File: src/rtl/bldc_commutation_ctrl.sv
// Six-step BLDC commutation sequencer.
// Turns synchronised hall states, a direction and a duty value into the six
// gate enables {AH,BH,CH,AL,BL,CL}. The high side is PWM-gated and the low
// side is held on. Every new conducting pattern is preceded by an all-off
// dead-time gap.
// Run, brake and fault are sequenced by a two-process FSM. The FSM state is
// exposed on `state`.
// Handshake: there is no valid/ready pair. enable/brake/dir/duty are levels
// sampled every pclk, and clear_fault is a single-cycle pulse.
module bldc_commutation_ctrl #(
    parameter int clk_freq_hz      = 54_000_000,
    parameter int pwm_freq_hz      = 100_000,
    parameter int dead_time_cycles = 27,
    parameter int duty_width       = $clog2(clk_freq_hz / pwm_freq_hz) + 1
) (
    input  logic                  pclk,
    input  logic                  preset_n,
    input  logic                  enable,
    input  logic                  brake,
    input  logic                  dir,
    input  logic [duty_width-1:0] duty,
    input  logic                  clear_fault,
    input  logic [2:0]            hall_values,
    output logic [5:0]            phase_enable,
    output logic [2:0]            state,
    output logic                  fault,
    output logic                  pwm_sync
);

    localparam int pwm_period = clk_freq_hz / pwm_freq_hz;
    localparam int cnt_w      = (pwm_period > 1) ? $clog2(pwm_period) : 1;
    localparam int dead_w     = (dead_time_cycles > 1) ? $clog2(dead_time_cycles) : 1;

    localparam logic [cnt_w-1:0]  pwm_last  = cnt_w'(pwm_period - 1);
    localparam logic [dead_w-1:0] dead_load = dead_w'(dead_time_cycles - 1);

    typedef enum logic [2:0] {
        S_IDLE  = 3'd0,
        S_DEAD  = 3'd1,
        S_RUN   = 3'd2,
        S_BRAKE = 3'd3,
        S_FAULT = 3'd4
    } state_t;

    logic [2:0]            hall_meta;
    logic [2:0]            hall_s;
    logic                  inv_prev_q;
    logic [cnt_w-1:0]      pwm_cnt;
    logic [duty_width-1:0] duty_q;

    state_t                state_q;
    state_t                state_d;
    logic                  tgt_brake_q;   // 1: DEAD ends in BRAKE, 0: DEAD ends in RUN
    logic                  tgt_brake_d;
    logic [dead_w-1:0]     dead_cnt_q;
    logic [dead_w-1:0]     dead_cnt_d;
    logic [5:0]            run_pat_q;     // pattern latched on RUN entry
    logic [5:0]            run_pat_d;
    logic [5:0]            phase_d;

    logic [5:0]            cw_pat;
    logic [5:0]            cur_pat;
    logic                  hall_invalid;
    logic [duty_width-1:0] duty_eff;
    logic                  pwm_on;
    logic                  running;

    // Two-flop synchroniser for the asynchronous hall inputs.
    always_ff @(posedge pclk or negedge preset_n) begin
        if (!preset_n) begin
            hall_meta  <= 3'b000;
            hall_s     <= 3'b000;
            inv_prev_q <= 1'b0;
        end else begin
            hall_meta  <= hall_values;
            hall_s     <= hall_meta;
            inv_prev_q <= hall_invalid;
        end
    end

    // Free-running PWM counter, the period-start pulse and duty sampling at count 0.
    always_ff @(posedge pclk or negedge preset_n) begin
        if (!preset_n) begin
            pwm_cnt  <= '0;
            pwm_sync <= 1'b0;
            duty_q   <= '0;
        end else begin
            pwm_cnt  <= (pwm_cnt == pwm_last) ? '0 : pwm_cnt + 1'b1;
            pwm_sync <= (pwm_cnt == pwm_last);
            if (pwm_cnt == '0) begin
                duty_q <= duty;
            end
        end
    end

    // Hall/direction to commutation pattern; CCW swaps high and low phases.
    always_comb begin
        cw_pat = 6'b000_000;
        case (hall_s)
            3'b101:  cw_pat = 6'b100_010;  // AH/BL
            3'b100:  cw_pat = 6'b100_001;  // AH/CL
            3'b110:  cw_pat = 6'b010_001;  // BH/CL
            3'b010:  cw_pat = 6'b010_100;  // BH/AL
            3'b011:  cw_pat = 6'b001_100;  // CH/AL
            3'b001:  cw_pat = 6'b001_010;  // CH/BL
            default: cw_pat = 6'b000_000;
        endcase
        cur_pat      = dir ? {cw_pat[2:0], cw_pat[5:3]} : cw_pat;
        hall_invalid = (hall_s == 3'b000) || (hall_s == 3'b111);
        // At count 0 the new duty value already governs this period.
        duty_eff     = (pwm_cnt == '0) ? duty : duty_q;
        pwm_on       = 32'(pwm_cnt) < 32'(duty_eff);
        running      = (state_q == S_RUN) || ((state_q == S_DEAD) && !tgt_brake_q);
    end

    // FSM next state, dead-time counter and next gate pattern.
    always_comb begin
        state_d     = state_q;
        tgt_brake_d = tgt_brake_q;
        dead_cnt_d  = dead_cnt_q;
        run_pat_d   = run_pat_q;
        phase_d     = 6'b000_000;

        if ((state_q != S_FAULT) && running && hall_invalid && inv_prev_q) begin
            state_d = S_FAULT;
        end else begin
            case (state_q)
                S_IDLE: begin
                    if (brake) begin
                        state_d     = S_DEAD;
                        tgt_brake_d = 1'b1;
                        dead_cnt_d  = dead_load;
                    end else if (enable) begin
                        if (hall_invalid) begin
                            state_d = S_FAULT;
                        end else begin
                            state_d     = S_DEAD;
                            tgt_brake_d = 1'b0;
                            dead_cnt_d  = dead_load;
                        end
                    end
                end
                S_RUN: begin
                    if (brake) begin
                        state_d     = S_DEAD;
                        tgt_brake_d = 1'b1;
                        dead_cnt_d  = dead_load;
                    end else if (!enable) begin
                        state_d = S_IDLE;
                    end else if (cur_pat != run_pat_q) begin
                        state_d     = S_DEAD;
                        tgt_brake_d = 1'b0;
                        dead_cnt_d  = dead_load;
                    end
                end
                S_DEAD: begin
                    if (!tgt_brake_q && brake) begin
                        tgt_brake_d = 1'b1;
                        dead_cnt_d  = dead_load;
                    end else if (!tgt_brake_q && !enable) begin
                        state_d = S_IDLE;
                    end else if (dead_cnt_q == '0) begin
                        if (tgt_brake_q) begin
                            state_d = S_BRAKE;
                        end else begin
                            state_d   = S_RUN;
                            run_pat_d = cur_pat;
                        end
                    end else begin
                        dead_cnt_d = dead_cnt_q - 1'b1;
                    end
                end
                S_BRAKE: begin
                    if (!brake) begin
                        state_d = S_IDLE;
                    end
                end
                S_FAULT: begin
                    if (clear_fault && !enable) begin
                        state_d = S_IDLE;
                    end
                end
                default: state_d = S_IDLE;
            endcase
        end

        case (state_d)
            S_RUN:   phase_d = {run_pat_d[5:3] & {3{pwm_on}}, run_pat_d[2:0]};
            S_BRAKE: phase_d = 6'b000_111;
            default: phase_d = 6'b000_000;
        endcase
    end

    // FSM register plus registered outputs, all updated on the same edge.
    always_ff @(posedge pclk or negedge preset_n) begin
        if (!preset_n) begin
            state_q      <= S_IDLE;
            tgt_brake_q  <= 1'b0;
            dead_cnt_q   <= '0;
            run_pat_q    <= 6'b000_000;
            phase_enable <= 6'b000_000;
            fault        <= 1'b0;
        end else begin
            state_q      <= state_d;
            tgt_brake_q  <= tgt_brake_d;
            dead_cnt_q   <= dead_cnt_d;
            run_pat_q    <= run_pat_d;
            phase_enable <= phase_d;
            fault        <= (state_d == S_FAULT);
        end
    end

    assign state = state_q;

endmodule

File: config.mk
export PLATFORM = ihp-sg13g2
export DESIGN_NAME = bldc_commutation_ctrl
export DESIGN_NICKNAME = d
export VERILOG_FILES = /design/src/rtl/bldc_commutation_ctrl.sv
export SDC_FILE = /design/constraint.sdc
export NUM_CORES = 1
export LEC_CHECK = 0
export BUFFER_PORTS_ARGS = -buffer_cell sg13g2_buf_1
export CORE_UTILIZATION = 50
export CTS_CLUSTER_SIZE = 5
export DETAILED_ROUTE_END_ITERATION = 7
export PLACE_DENSITY = 0.76
export SKIP_LAST_GASP = 1
export SLEW_MARGIN = 15
export SYNTH_ARGS = -nofsm -noshare
export SYNTH_HDL_FRONTEND = slang
export SYNTH_SLANG_ARGS = --single-unit
File: constraint.sdc
create_clock -name pclk -period 3.2 [get_ports pclk]
set_input_delay 0.32 -clock pclk [delete_from_list [all_inputs] [get_ports pclk]]
set_output_delay 0.32 -clock pclk [all_outputs]
set_load 0.005 [all_outputs]
==> results.json, run 1 <==
{
  "clockBufferDepth": 2,
  "final_area_sq_mm": 0.005608,
  "r2r_setup_slack_ns": 1.49,
  "p_int_mw": 1.099,
  "fin_skew_ns": 0.008261,
  "outcome": "completed",
  "p_switching_uw": 298.2,
  "cp_common_cell": "buf_1",
  "busiest_layer": "Metal2",
  "use_metal2_pct": 15.94,
  "leakage_nw": 297.4,
  "period_minus_slack_ns": 1.714,
  "grt_max_degree": 9,
  "seq_power_share_pct": 66.5,
  "worstPathArrival_ns": 1.83,
  "relSlewSlack_pct": 87.10,
  "synthTopCellsByArea": "dfrbpq_1 47%, mux2_1 4.8%, o21ai_1 4.8%",
  "critPathMaxStageDelay_ns": 0.24,
  "grt_pass1_vias": 2470,
  "route.detailed.drc": 0,
  "drv_fanout": 0,
  "critPathKind": "reg2reg",
  "powerDensity_mw_per_mm2": 249.3,
  "yosysWarnings": 1,
  "swShare_pct": 21.33,
  "setup_viol": 0,
  "via_per_inst": 6.379,
  "fin_crit_sh_pct": 53.57,
  "cts_hold_buf": 0,
  "wl_metal4_um": 291,
  "dieHeight_um": 137.5,
  "final_max_slew_viol_count": 0,
  "crit_buf_inv": 2,
  "syn2layout_area_growth_pct": 6.770,
  "antenna_cells": 0,
  "syn-cell-area_sq_mm": 0.005253,
  "synth_cell_types": 38,
  "cts_buffers": 9,
  "grt_pass1_wl_mm": 14.35,
  "reg2regPathDepth": 9,
  "syn_nets": 342,
  "clock_latency_ns": 0.23,
  "start_util_pct": 52.52,
  "crit_chain": "buf_1 > buf_1 > nor2_1 > mux2_1 > a22oi_1 > and3_1 > nand3_1 > a21oi_2 > and4_1",
  "use_metal3_pct": 10.31,
  "die_w_um": 137.5,
  "cts_root_buf": "buf_4",
  "ys_ff_latch": 50,
  "drt-pass1-iter-count": 4,
  "rsz0062_at_grt": "no",
  "vias": 2405,
  "synth-seq-area-share_pct": 46.63,
  "synthTopCellsByCount": "50 x dfrbpq_1, 29 x nor2_1, 28 x inv_1, 28 x o21ai_1, 21 x nand2_1",
  "worst_pin_slew_ns": 0.3236,
  "postSynthAreaPerCell_sq_um": 16.31,
  "synth_flop_cell": "dfrbpq_1",
  "grtUsageTotal_pct": 6.444,
  "drtIter0Drc": 205,
  "clkTransAtPathRegs_ns": 0.05,
  "combPwrFrac_pct": 15.7,
  "yosysTopAreaCellShare_pct": 46.63,
  "globalRoutemetal4Util_pct": 0.2438,
  "stdcell_count": 377,
  "finalHoldWorstSlack_ns": 0.1679,
  "pre_cts_slack_ns": 1.355,
  "cp_top_family": "simple AND/OR/NAND/NOR gates",
  "wl_metal2_mm": 4.436,
  "worst-path-stages": 9,
  "cap_violations": 0,
  "ant_nets": 0,
  "maxClockFrequency_mhz": 583.4,
  "drt-wirelength-per-cell_um": 23.06,
  "taps": 0,
  "synth.most_common_cell": "dfrbpq_1",
  "grt_antenna_before_repair": 0,
  "grt_overflow": 0,
  "cts.htree.levels": 3,
  "syn-instance-count": 322,
  "finalPower_mw": 1.398,
  "final_core_util_pct": 56.08,
  "wl_metal3_mm": 3.966,
  "place_area_sq_mm": 0.005445,
  "setup_tns_ns": 0,
  "pwr-share-clk_pct": 17.8,
  "cts.sink_count": 50,
  "whs_path_depth": 1,
  "path_max_fanout": 7,
  "gp_congestion": 0.4896,
  "synth_top_cell_by_area": "dfrbpq_1",
  "dieArea_sq_mm": 0.01890,
  "cts_resized": 0,
  "cts_tree": "built",
  "portBuffers": 30,
  "start_kind": "register",
  "drive_above_1_share_pct": 5.305,
  "finalHoldViolCount": 0,
  "wl_mm": 8.695,
  "critPathSlowestCell": "dfrbpq_1",
  "core_area_sq_mm": 0.01000,
  "layout.nets": 393,
  "cp_data_required_time_ns": 3.32,
  "dp.cells": 362,
  "dp_hpwl_mm": 6.782,
  "pin_count": 31,
  "min_path_type": "in2reg",
  "cts_setup_buffers": 0,
  "cp-end-kind": "register",
  "rows": 26,
  "fin_ws_ns": 1.486,
  "vdd_ir_drop_max_mv": 2.291
}
==> cells in the final DEF, fill, tap and decap left out <==
master,n
nor2b_1,10
mux2_2,1
a21oi_1,20
or2_1,11
nor4_1,2
nand2_1,21
a21oi_2,2
xnor2_1,8
a22oi_1,7
nor2_2,1
nand2b_1,13
nor2_1,29
nand3_1,9
nand3b_1,3
buf_4,9
and3_1,3
mux4_1,1
nor3_1,7
and2_1,7
a221oi_1,6
nand2_2,2
mux2_1,14
and4_1,6
dfrbpq_1,50
nor4_2,3
or3_1,2
inv_1,34
o21ai_1,28
nor2b_2,1
nor3_2,1
or4_1,1
nand4_1,4
xor2_1,2
a21o_1,10
buf_1,49
==> cells by family after synthesis <==
group,after synthesis,synth area share (%)
xor+xnor,10,2.764
flops,50,46.63
buf+inv,37,6.011
mux,16,5.942
simple gates,136,24.28
compound gates,73,14.37
==> registers in the layout, indices dropped and copies added, names as in the netlist <==
name,cells
fault,1
duty_q,11
phase_enable,6
pwm_sync,1
hall_s,3
inv_prev_q,1
tgt_brake_q,1
state,2
run_pat_q,6
hall_meta,3
pwm_cnt,10
dead_cnt_q,5
==> power groups by stage <==
stage | sequential, mW | clock, mW | combinational (mW)
3_5_place_dp | 0.940 | 0 | 0.215
4_1_cts | 0.929 | 0.258 | 0.219
3_3_place_gp | 0.938 | 0 | 0.210
5_1_grt | 0.933 | 0.280 | 0.249
2_1_floorplan | 0.934 | 0 | 0.162
6_report | 0.930 | 0.248 | 0.220
==> worst register-to-register path: cells and delay by family (launching register included) <==
kind	cells	stage delay, ns
and+or+nand+nor	4	0.64
buffers and inverters	2	0.32
muxes	1	0.13
AOI/OAI and AO/OA	2	0.29
DFF	1	0.24
==> per-layer routing <==
metal,vias to the layer above,share of wire [%]
Metal5,-,0
Metal4,0,3.3
Metal3,57,46
Metal2,1088,51
Metal1,1260,-
==> final timing paths <==
| path | start | end |
|---|---|---|
| worst max-delay path | hall_s[2] | phase_enable[5] |
| worst min register to register | hall_meta[1] | hall_s[1] |
| min in group asynchronous | preset_n | phase_enable[3] |
| worst max register to register | hall_s[2] | phase_enable[5] |
| max in group asynchronous | preset_n | dead_cnt_q[4] |
| worst min-delay path | hall_values[0] | hall_meta[0] |
==> cell type report <==
| class | instances | area, sq um |
|---|---|---|
| Multi-Input combinational cell | 235 | 2488 |
| Clock buffer | 9 | 130.6 |
| Clock inverter | 6 | 32.66 |
| Timing Repair Buffer | 49 | 355.6 |
| Fill cell | 553 | 4393 |
| Sequential cell | 50 | 2449 |
| Inverter | 28 | 152.4 |
No activity file was read; power rests on OpenSTA's default activity.
==> inputs of run 2 (changes only) <==
- clock period: 3.2 -> 1.6 ns (I/O delays scaled with it)
==> run 2 against run 1 <==
  * Clock-buffer cell count unchanged
  * Power increased by 100%
  * Non-clock buffer count increased by 16
  * Flip-flop and latch count unchanged
  * Register-to-register slack got worse by 1.3 ns
  * Final area increased by 2.7%
  * Sequential share of layout area decreased by 1.1 points
  * Worst hold slack got worse by 0.072 ns
  * Via count increased by 2.4%
  * Die area unchanged
  * First-iteration DRC count decreased by 19%
  * Critical endpoint is now dead_cnt_q[4]
==> results.json, run 2 (synthesized netlist as in run 1, its figures left out) <==
{
  "stdcell_count": 393,
  "rows": 26,
  "grt_pass1_wl_mm": 14.53,
  "period_minus_slack_ns": 1.458,
  "min_path_type": "in2reg",
  "worstReg2RegEnd": "dead_cnt_q[4]",
  "maxClockFrequency_mhz": 685.8,
  "globalRoutemetal4Util_pct": 0,
  "cap_violations": 0,
  "drtIter0Drc": 166,
  "dp_hpwl_mm": 6.796,
  "core_area_sq_mm": 0.01000,
  "start_kind": "register",
  "clockBufferDepth": 2,
  "r2r_setup_slack_ns": 0.14,
  "rsz0062_at_grt": "no",
  "cts.htree.levels": 3,
  "worstPathArrival_ns": 1.58,
  "setup_tns_ns": 0,
  "drt-pass1-iter-count": 4,
  "fin_skew_ns": 0.006742,
  "taps": 0,
  "clkTransAtPathRegs_ns": 0.05,
  "relSlewSlack_pct": 86.33,
  "portBuffers": 30,
  "fin_crit_sh_pct": 91.13,
  "route.detailed.drc": 0,
  "grt_antenna_before_repair": 0,
  "cp_common_cell": "a21o_1",
  "cp-end-kind": "register",
  "largest_reg_flops": 11,
  "top_register": "duty_q",
  "whs_path_depth": 3,
  "leakage_nw": 289.8,
  "worst_pin_slew_ns": 0.3429,
  "wl_mm": 8.696,
  "n_fill_cell": 554,
  "use_metal2_pct": 16.82,
  "pin_count": 31,
  "final_max_slew_viol_count": 0,
  "use_metal3_pct": 10.14,
  "mostFrequentLayoutCells": "59 x buf_1, 50 x dfrbpq_1, 34 x inv_1, 29 x nor2_1, 28 x o21ai_1",
  "antenna_cells": 0,
  "grt_pass1_vias": 2475,
  "grt_overflow": 0,
  "outcome": "completed",
  "reg_top3": "duty_q (11), pwm_cnt (10)",
  "area.sequential_sq_mm": 0.002449,
  "cts_tree": "built",
  "cts_buffers": 9,
  "dieHeight_um": 137.5,
  "crit_chain": "buf_2 > or2_1 > o21ai_1 > buf_1 > and2_1 > a21o_1 > nor4_1 > a21oi_1 > a21o_1",
  "cp_data_required_time_ns": 1.72,
  "cts_root_buf": "buf_4",
  "hp-start": "duty[8]",
  "crit_buf_inv": 2,
  "layout_commonest_cell": "buf_1",
  "start_util_pct": 52.52,
  "grtUsageTotal_pct": 6.533,
  "ant_nets": 0,
  "whs_endpoint": "duty_q[8]",
  "gp_congestion": 0.4826,
  "critPathKind": "reg2reg",
  "vias": 2463,
  "die_w_um": 137.5,
  "busiest_layer": "Metal2",
  "cp_top_family": "compound AO/OA/AOI/OAI gates",
  "dp.cells": 374,
  "critPathSlowestCell": "dfrbpq_1",
  "powerDensity_mw_per_mm2": 485.3,
  "grt_max_degree": 9,
  "reg2regPathDepth": 9,
  "drt-wirelength-per-cell_um": 22.13,
  "critPathMaxStageDelay_ns": 0.27,
  "setup_viol": 0,
  "drv_fanout": 0,
  "reg2reg_from": "hall_s[0]",
  "cts.sink_count": 50,
  "syn2layout_area_growth_pct": 9.637,
  "drive_above_1_share_pct": 6.107,
  "multi_input_area_sq_mm": 0.002489,
  "layout.nets": 409,
  "clock_latency_ns": 0.23,
  "dieArea_sq_mm": 0.01890,
  "via_per_inst": 6.267,
  "finalHoldViolCount": 0,
  "vdd_ir_drop_max_mv": 6.382,
  "path_max_fanout": 7
}
run 2: cell types whose count changed in the layout (fill, tap and decap cells not counted):
cell,change
and2_1,-1
and2_2,+1
buf_1,+10
buf_2,+3
dlygate4sd3_1,+3
run 2: area by class of cell:
class | count | share of cell area, %
clock buffer | 9 | 2.268
timing repair buffer | 65 | 8.759
clock inverter | 6 | 0.5671
multi-input combinational | 235 | 43.23
inverter | 28 | 2.647
sequential | 50 | 42.53
run 2: worst min-delay path, stage by stage:
cell and delay, ns:
buf_1 0.06, nand2_1 0.04, o21ai_1 0.04
run 2: per-layer routing:
layer | wire (um) | share of wire [%]
Metal3 | 3903 | 45
Metal2 | 4463 | 51
Metal5 | 18 | 0.21
Metal4 | 311 | 3.6
run 2: worst max path at each step:
stage                                 end        from  cells past startpoint
after floorplan           phase_enable[4]  pwm_cnt[0]                      8
after global routing      phase_enable[4]  pwm_cnt[1]                      8
final                       dead_cnt_q[4]   hall_s[0]                      9
after detailed placement  phase_enable[4]  pwm_cnt[0]                      8
after global placement    phase_enable[4]         dir                      8
after CTS                 phase_enable[4]  pwm_cnt[0]                      8
run 2: power by group:
group / internal [mW] / total, mW / switching (mW)
Sequential: 1.79 / 1.86 / 0.0676
Clock: 0.219 / 0.488 / 0.269
Combinational: 0.195 / 0.445 / 0.250
run 2: per-stage QoR:
stage          total power [mW]  util [%]  hold slack [ns]  cell area [sq um]  worst slack [ns]
3_5_place_dp              2.320     55.35           0.1842               5536           0.08583
3_3_place_gp              2.307     55.35           0.1848               5536            0.1606
4_1_cts                   2.805     57.47          0.08726               5748           0.07660
6_report                  2.795     57.58          0.09613               5759            0.1419
5_1_grt                   2.919     57.58          0.09601               5759          0.008510
2_1_floorplan             2.192         -           0.1836               5253            0.1663
run 2: repair_timing:
item / CTS / global route
hold buffers: 3 / 0
hold endpoints to repair: 3 / 0
endpoints found under the setup margin: 0 / 3
setup buffers: 0 / 1
resized for setup: 0 / 2
==> inputs of run 3 (changes only) <==
- clock period: 1.6 -> 1.57 ns (I/O delays scaled with it)
==> run 3 against run 2 <==
  * Via count is 0.81% lower
  * Routed wire length rose by 0.40%
  * Utilization increased by 0.76 points
  * Die area did not move
  * Final area up 1.3%
  * Fmax shrank 0.81%
  * Worst hold slack worse by 0.0012 ns
  * Critical path type unchanged
  * Largest power group unchanged
==> results.json, run 3 (synthesized netlist as in run 1, its figures left out) <==
{
  "outcome": "completed",
  "clkTransAtPathRegs_ns": 0.05,
  "vias": 2443,
  "grt_max_degree": 9,
  "drv_fanout": 0,
  "layout.nets": 414,
  "place_area_sq_mm": 0.005594,
  "leakage_nw": 289.6,
  "finalHoldWorstSlack_ns": 0.09493,
  "pre_cts_slack_ns": 0.06948,
  "combPwrFrac_pct": 16.1,
  "gp_congestion": 0.4897,
  "final_core_util_pct": 58.35,
  "cts_buffers": 9,
  "antenna_cells": 0,
  "cp-end-kind": "register",
  "maxClockFrequency_mhz": 680.3,
  "finalHoldViolCount": 0,
  "period_minus_slack_ns": 1.470,
  "worst_pin_slew_ns": 0.3603,
  "final_area_sq_mm": 0.005835,
  "cts_root_buf": "buf_4",
  "drt-wirelength-per-cell_um": 21.94,
  "vdd_ir_drop_max_mv": 3.803,
  "p_int_mw": 2.253,
  "path_max_fanout": 6,
  "pwr-share-clk_pct": 17.3,
  "layout_commonest_cell": "buf_1",
  "cts.sink_count": 50,
  "setup_tns_ns": 0,
  "drt-pass1-iter-count": 4,
  "route.detailed.drc": 0,
  "clock_latency_ns": 0.23,
  "relSlewSlack_pct": 85.63,
  "p_switching_uw": 600.6,
  "grtUsageTotal_pct": 6.543,
  "dp.cells": 378,
  "via_per_inst": 6.138,
  "fin_ws_ns": 0.09996,
  "worstPathArrival_ns": 1.59,
  "setup_viol": 0,
  "critPathMaxStageDelay_ns": 0.22,
  "clockBufferDepth": 2,
  "portBuffers": 30,
  "min_path_type": "in2reg",
  "taps": 0,
  "powerDensity_mw_per_mm2": 489.2,
  "dp_hpwl_mm": 6.873,
  "n_fill_cell": 539,
  "drtIter0Drc": 194,
  "r2r_setup_slack_ns": 0.1,
  "mostFrequentLayoutCells": "60 x buf_1, 49 x dfrbpq_1, 34 x inv_1, 29 x nor2_1, 28 x o21ai_1",
  "dieArea_sq_mm": 0.01890,
  "stdcell_count": 398,
  "syn2layout_area_growth_pct": 11.09,
  "cp_top_family": "simple AND/OR/NAND/NOR gates",
  "swShare_pct": 21.04,
  "top_register": "duty_q",
  "drive_above_1_share_pct": 7.286,
  "largest_reg_flops": 11,
  "start_kind": "register",
  "ant_nets": 0,
  "fin_skew_ns": 0.005900,
  "grt_pass1_wl_mm": 14.78,
  "finalPower_mw": 2.854,
  "die_w_um": 137.5,
  "cts_tree": "built",
  "cap_violations": 0,
  "final_max_slew_viol_count": 0,
  "critPathSlowestCell": "dfrbpq_1",
  "start_util_pct": 52.52,
  "seq_power_share_pct": 66.6,
  "wl_mm": 8.731,
  "dieHeight_um": 137.5,
  "grt_pass1_vias": 2535,
  "reg_top3": "duty_q (11), pwm_cnt (10)",
  "critPathKind": "reg2reg",
  "cp_data_required_time_ns": 1.69,
  "pin_count": 31,
  "fin_crit_sh_pct": 93.63,
  "core_area_sq_mm": 0.01000,
  "rows": 26,
  "crit_chain": "nor4_2 > and4_1 > mux2_2 > a221oi_1 > and4_1 > a21oi_2 > and4_1",
  "grt_antenna_before_repair": 0,
  "crit_buf_inv": 0,
  "cts.htree.levels": 3,
  "cp_common_cell": "and4_1",
  "grt_overflow": 0
}
## run 3: per-layer routing
layer   global-route usage (%)  vias up  wire length [um]
Metal4                       0        2               181
Metal5                       0        -                 3
Metal1                       -     1301                 -
Metal3                   10.44       41              3995
Metal2                   16.48     1099              4550
## run 3: worst min-delay path: stages
cell and delay, ns:
buf_1 0.06, nand2_1 0.04, o21ai_1 0.04
## run 3: path summary, 6_finish.rpt
| path | cells past startpoint | endpoint | start |
|---|---|---|---|
| max | 7 | phase_enable[4] | pwm_cnt[1] |
| min | 3 | duty_q[9] | duty[9] |
| max reg2reg | 7 | phase_enable[4] | pwm_cnt[1] |
| min reg2reg | 0 | hall_s[1] | hall_meta[1] |
| max in group asynchronous | 3 | phase_enable[2] | preset_n |
| min in group asynchronous | 1 | duty_q[2] | preset_n |
## run 3: what timing repair did
action                     in CTS  in global routing
setup endpoints to repair       0                 12
hold endpoints to repair        3                  0
hold buffers                    3                  0
setup buffers                   0                  2
resized for setup               0                  5
## run 3: power groups by stage
stage / logic, mW / registers (mW) / clock network, mW
after floorplan: 0.331 / 1.90 / 0
after global placement: 0.436 / 1.92 / 0
after detailed placement: 0.450 / 1.92 / 0
after CTS: 0.458 / 1.90 / 0.510
after global routing: 0.513 / 1.91 / 0.562
final: 0.459 / 1.90 / 0.495
## run 3: layout make-up
type                    instances  area [sq um]  share of cell area (%)
clock buffers                   9         130.6                   2.239
repair buffers                 70         578.8                   9.919
multi-input cells             235          2489                   42.66
flip-flops and latches         50          2451                   42.01
inverters                      28         152.4                   2.612
clock inverters                 6         32.66                  0.5597
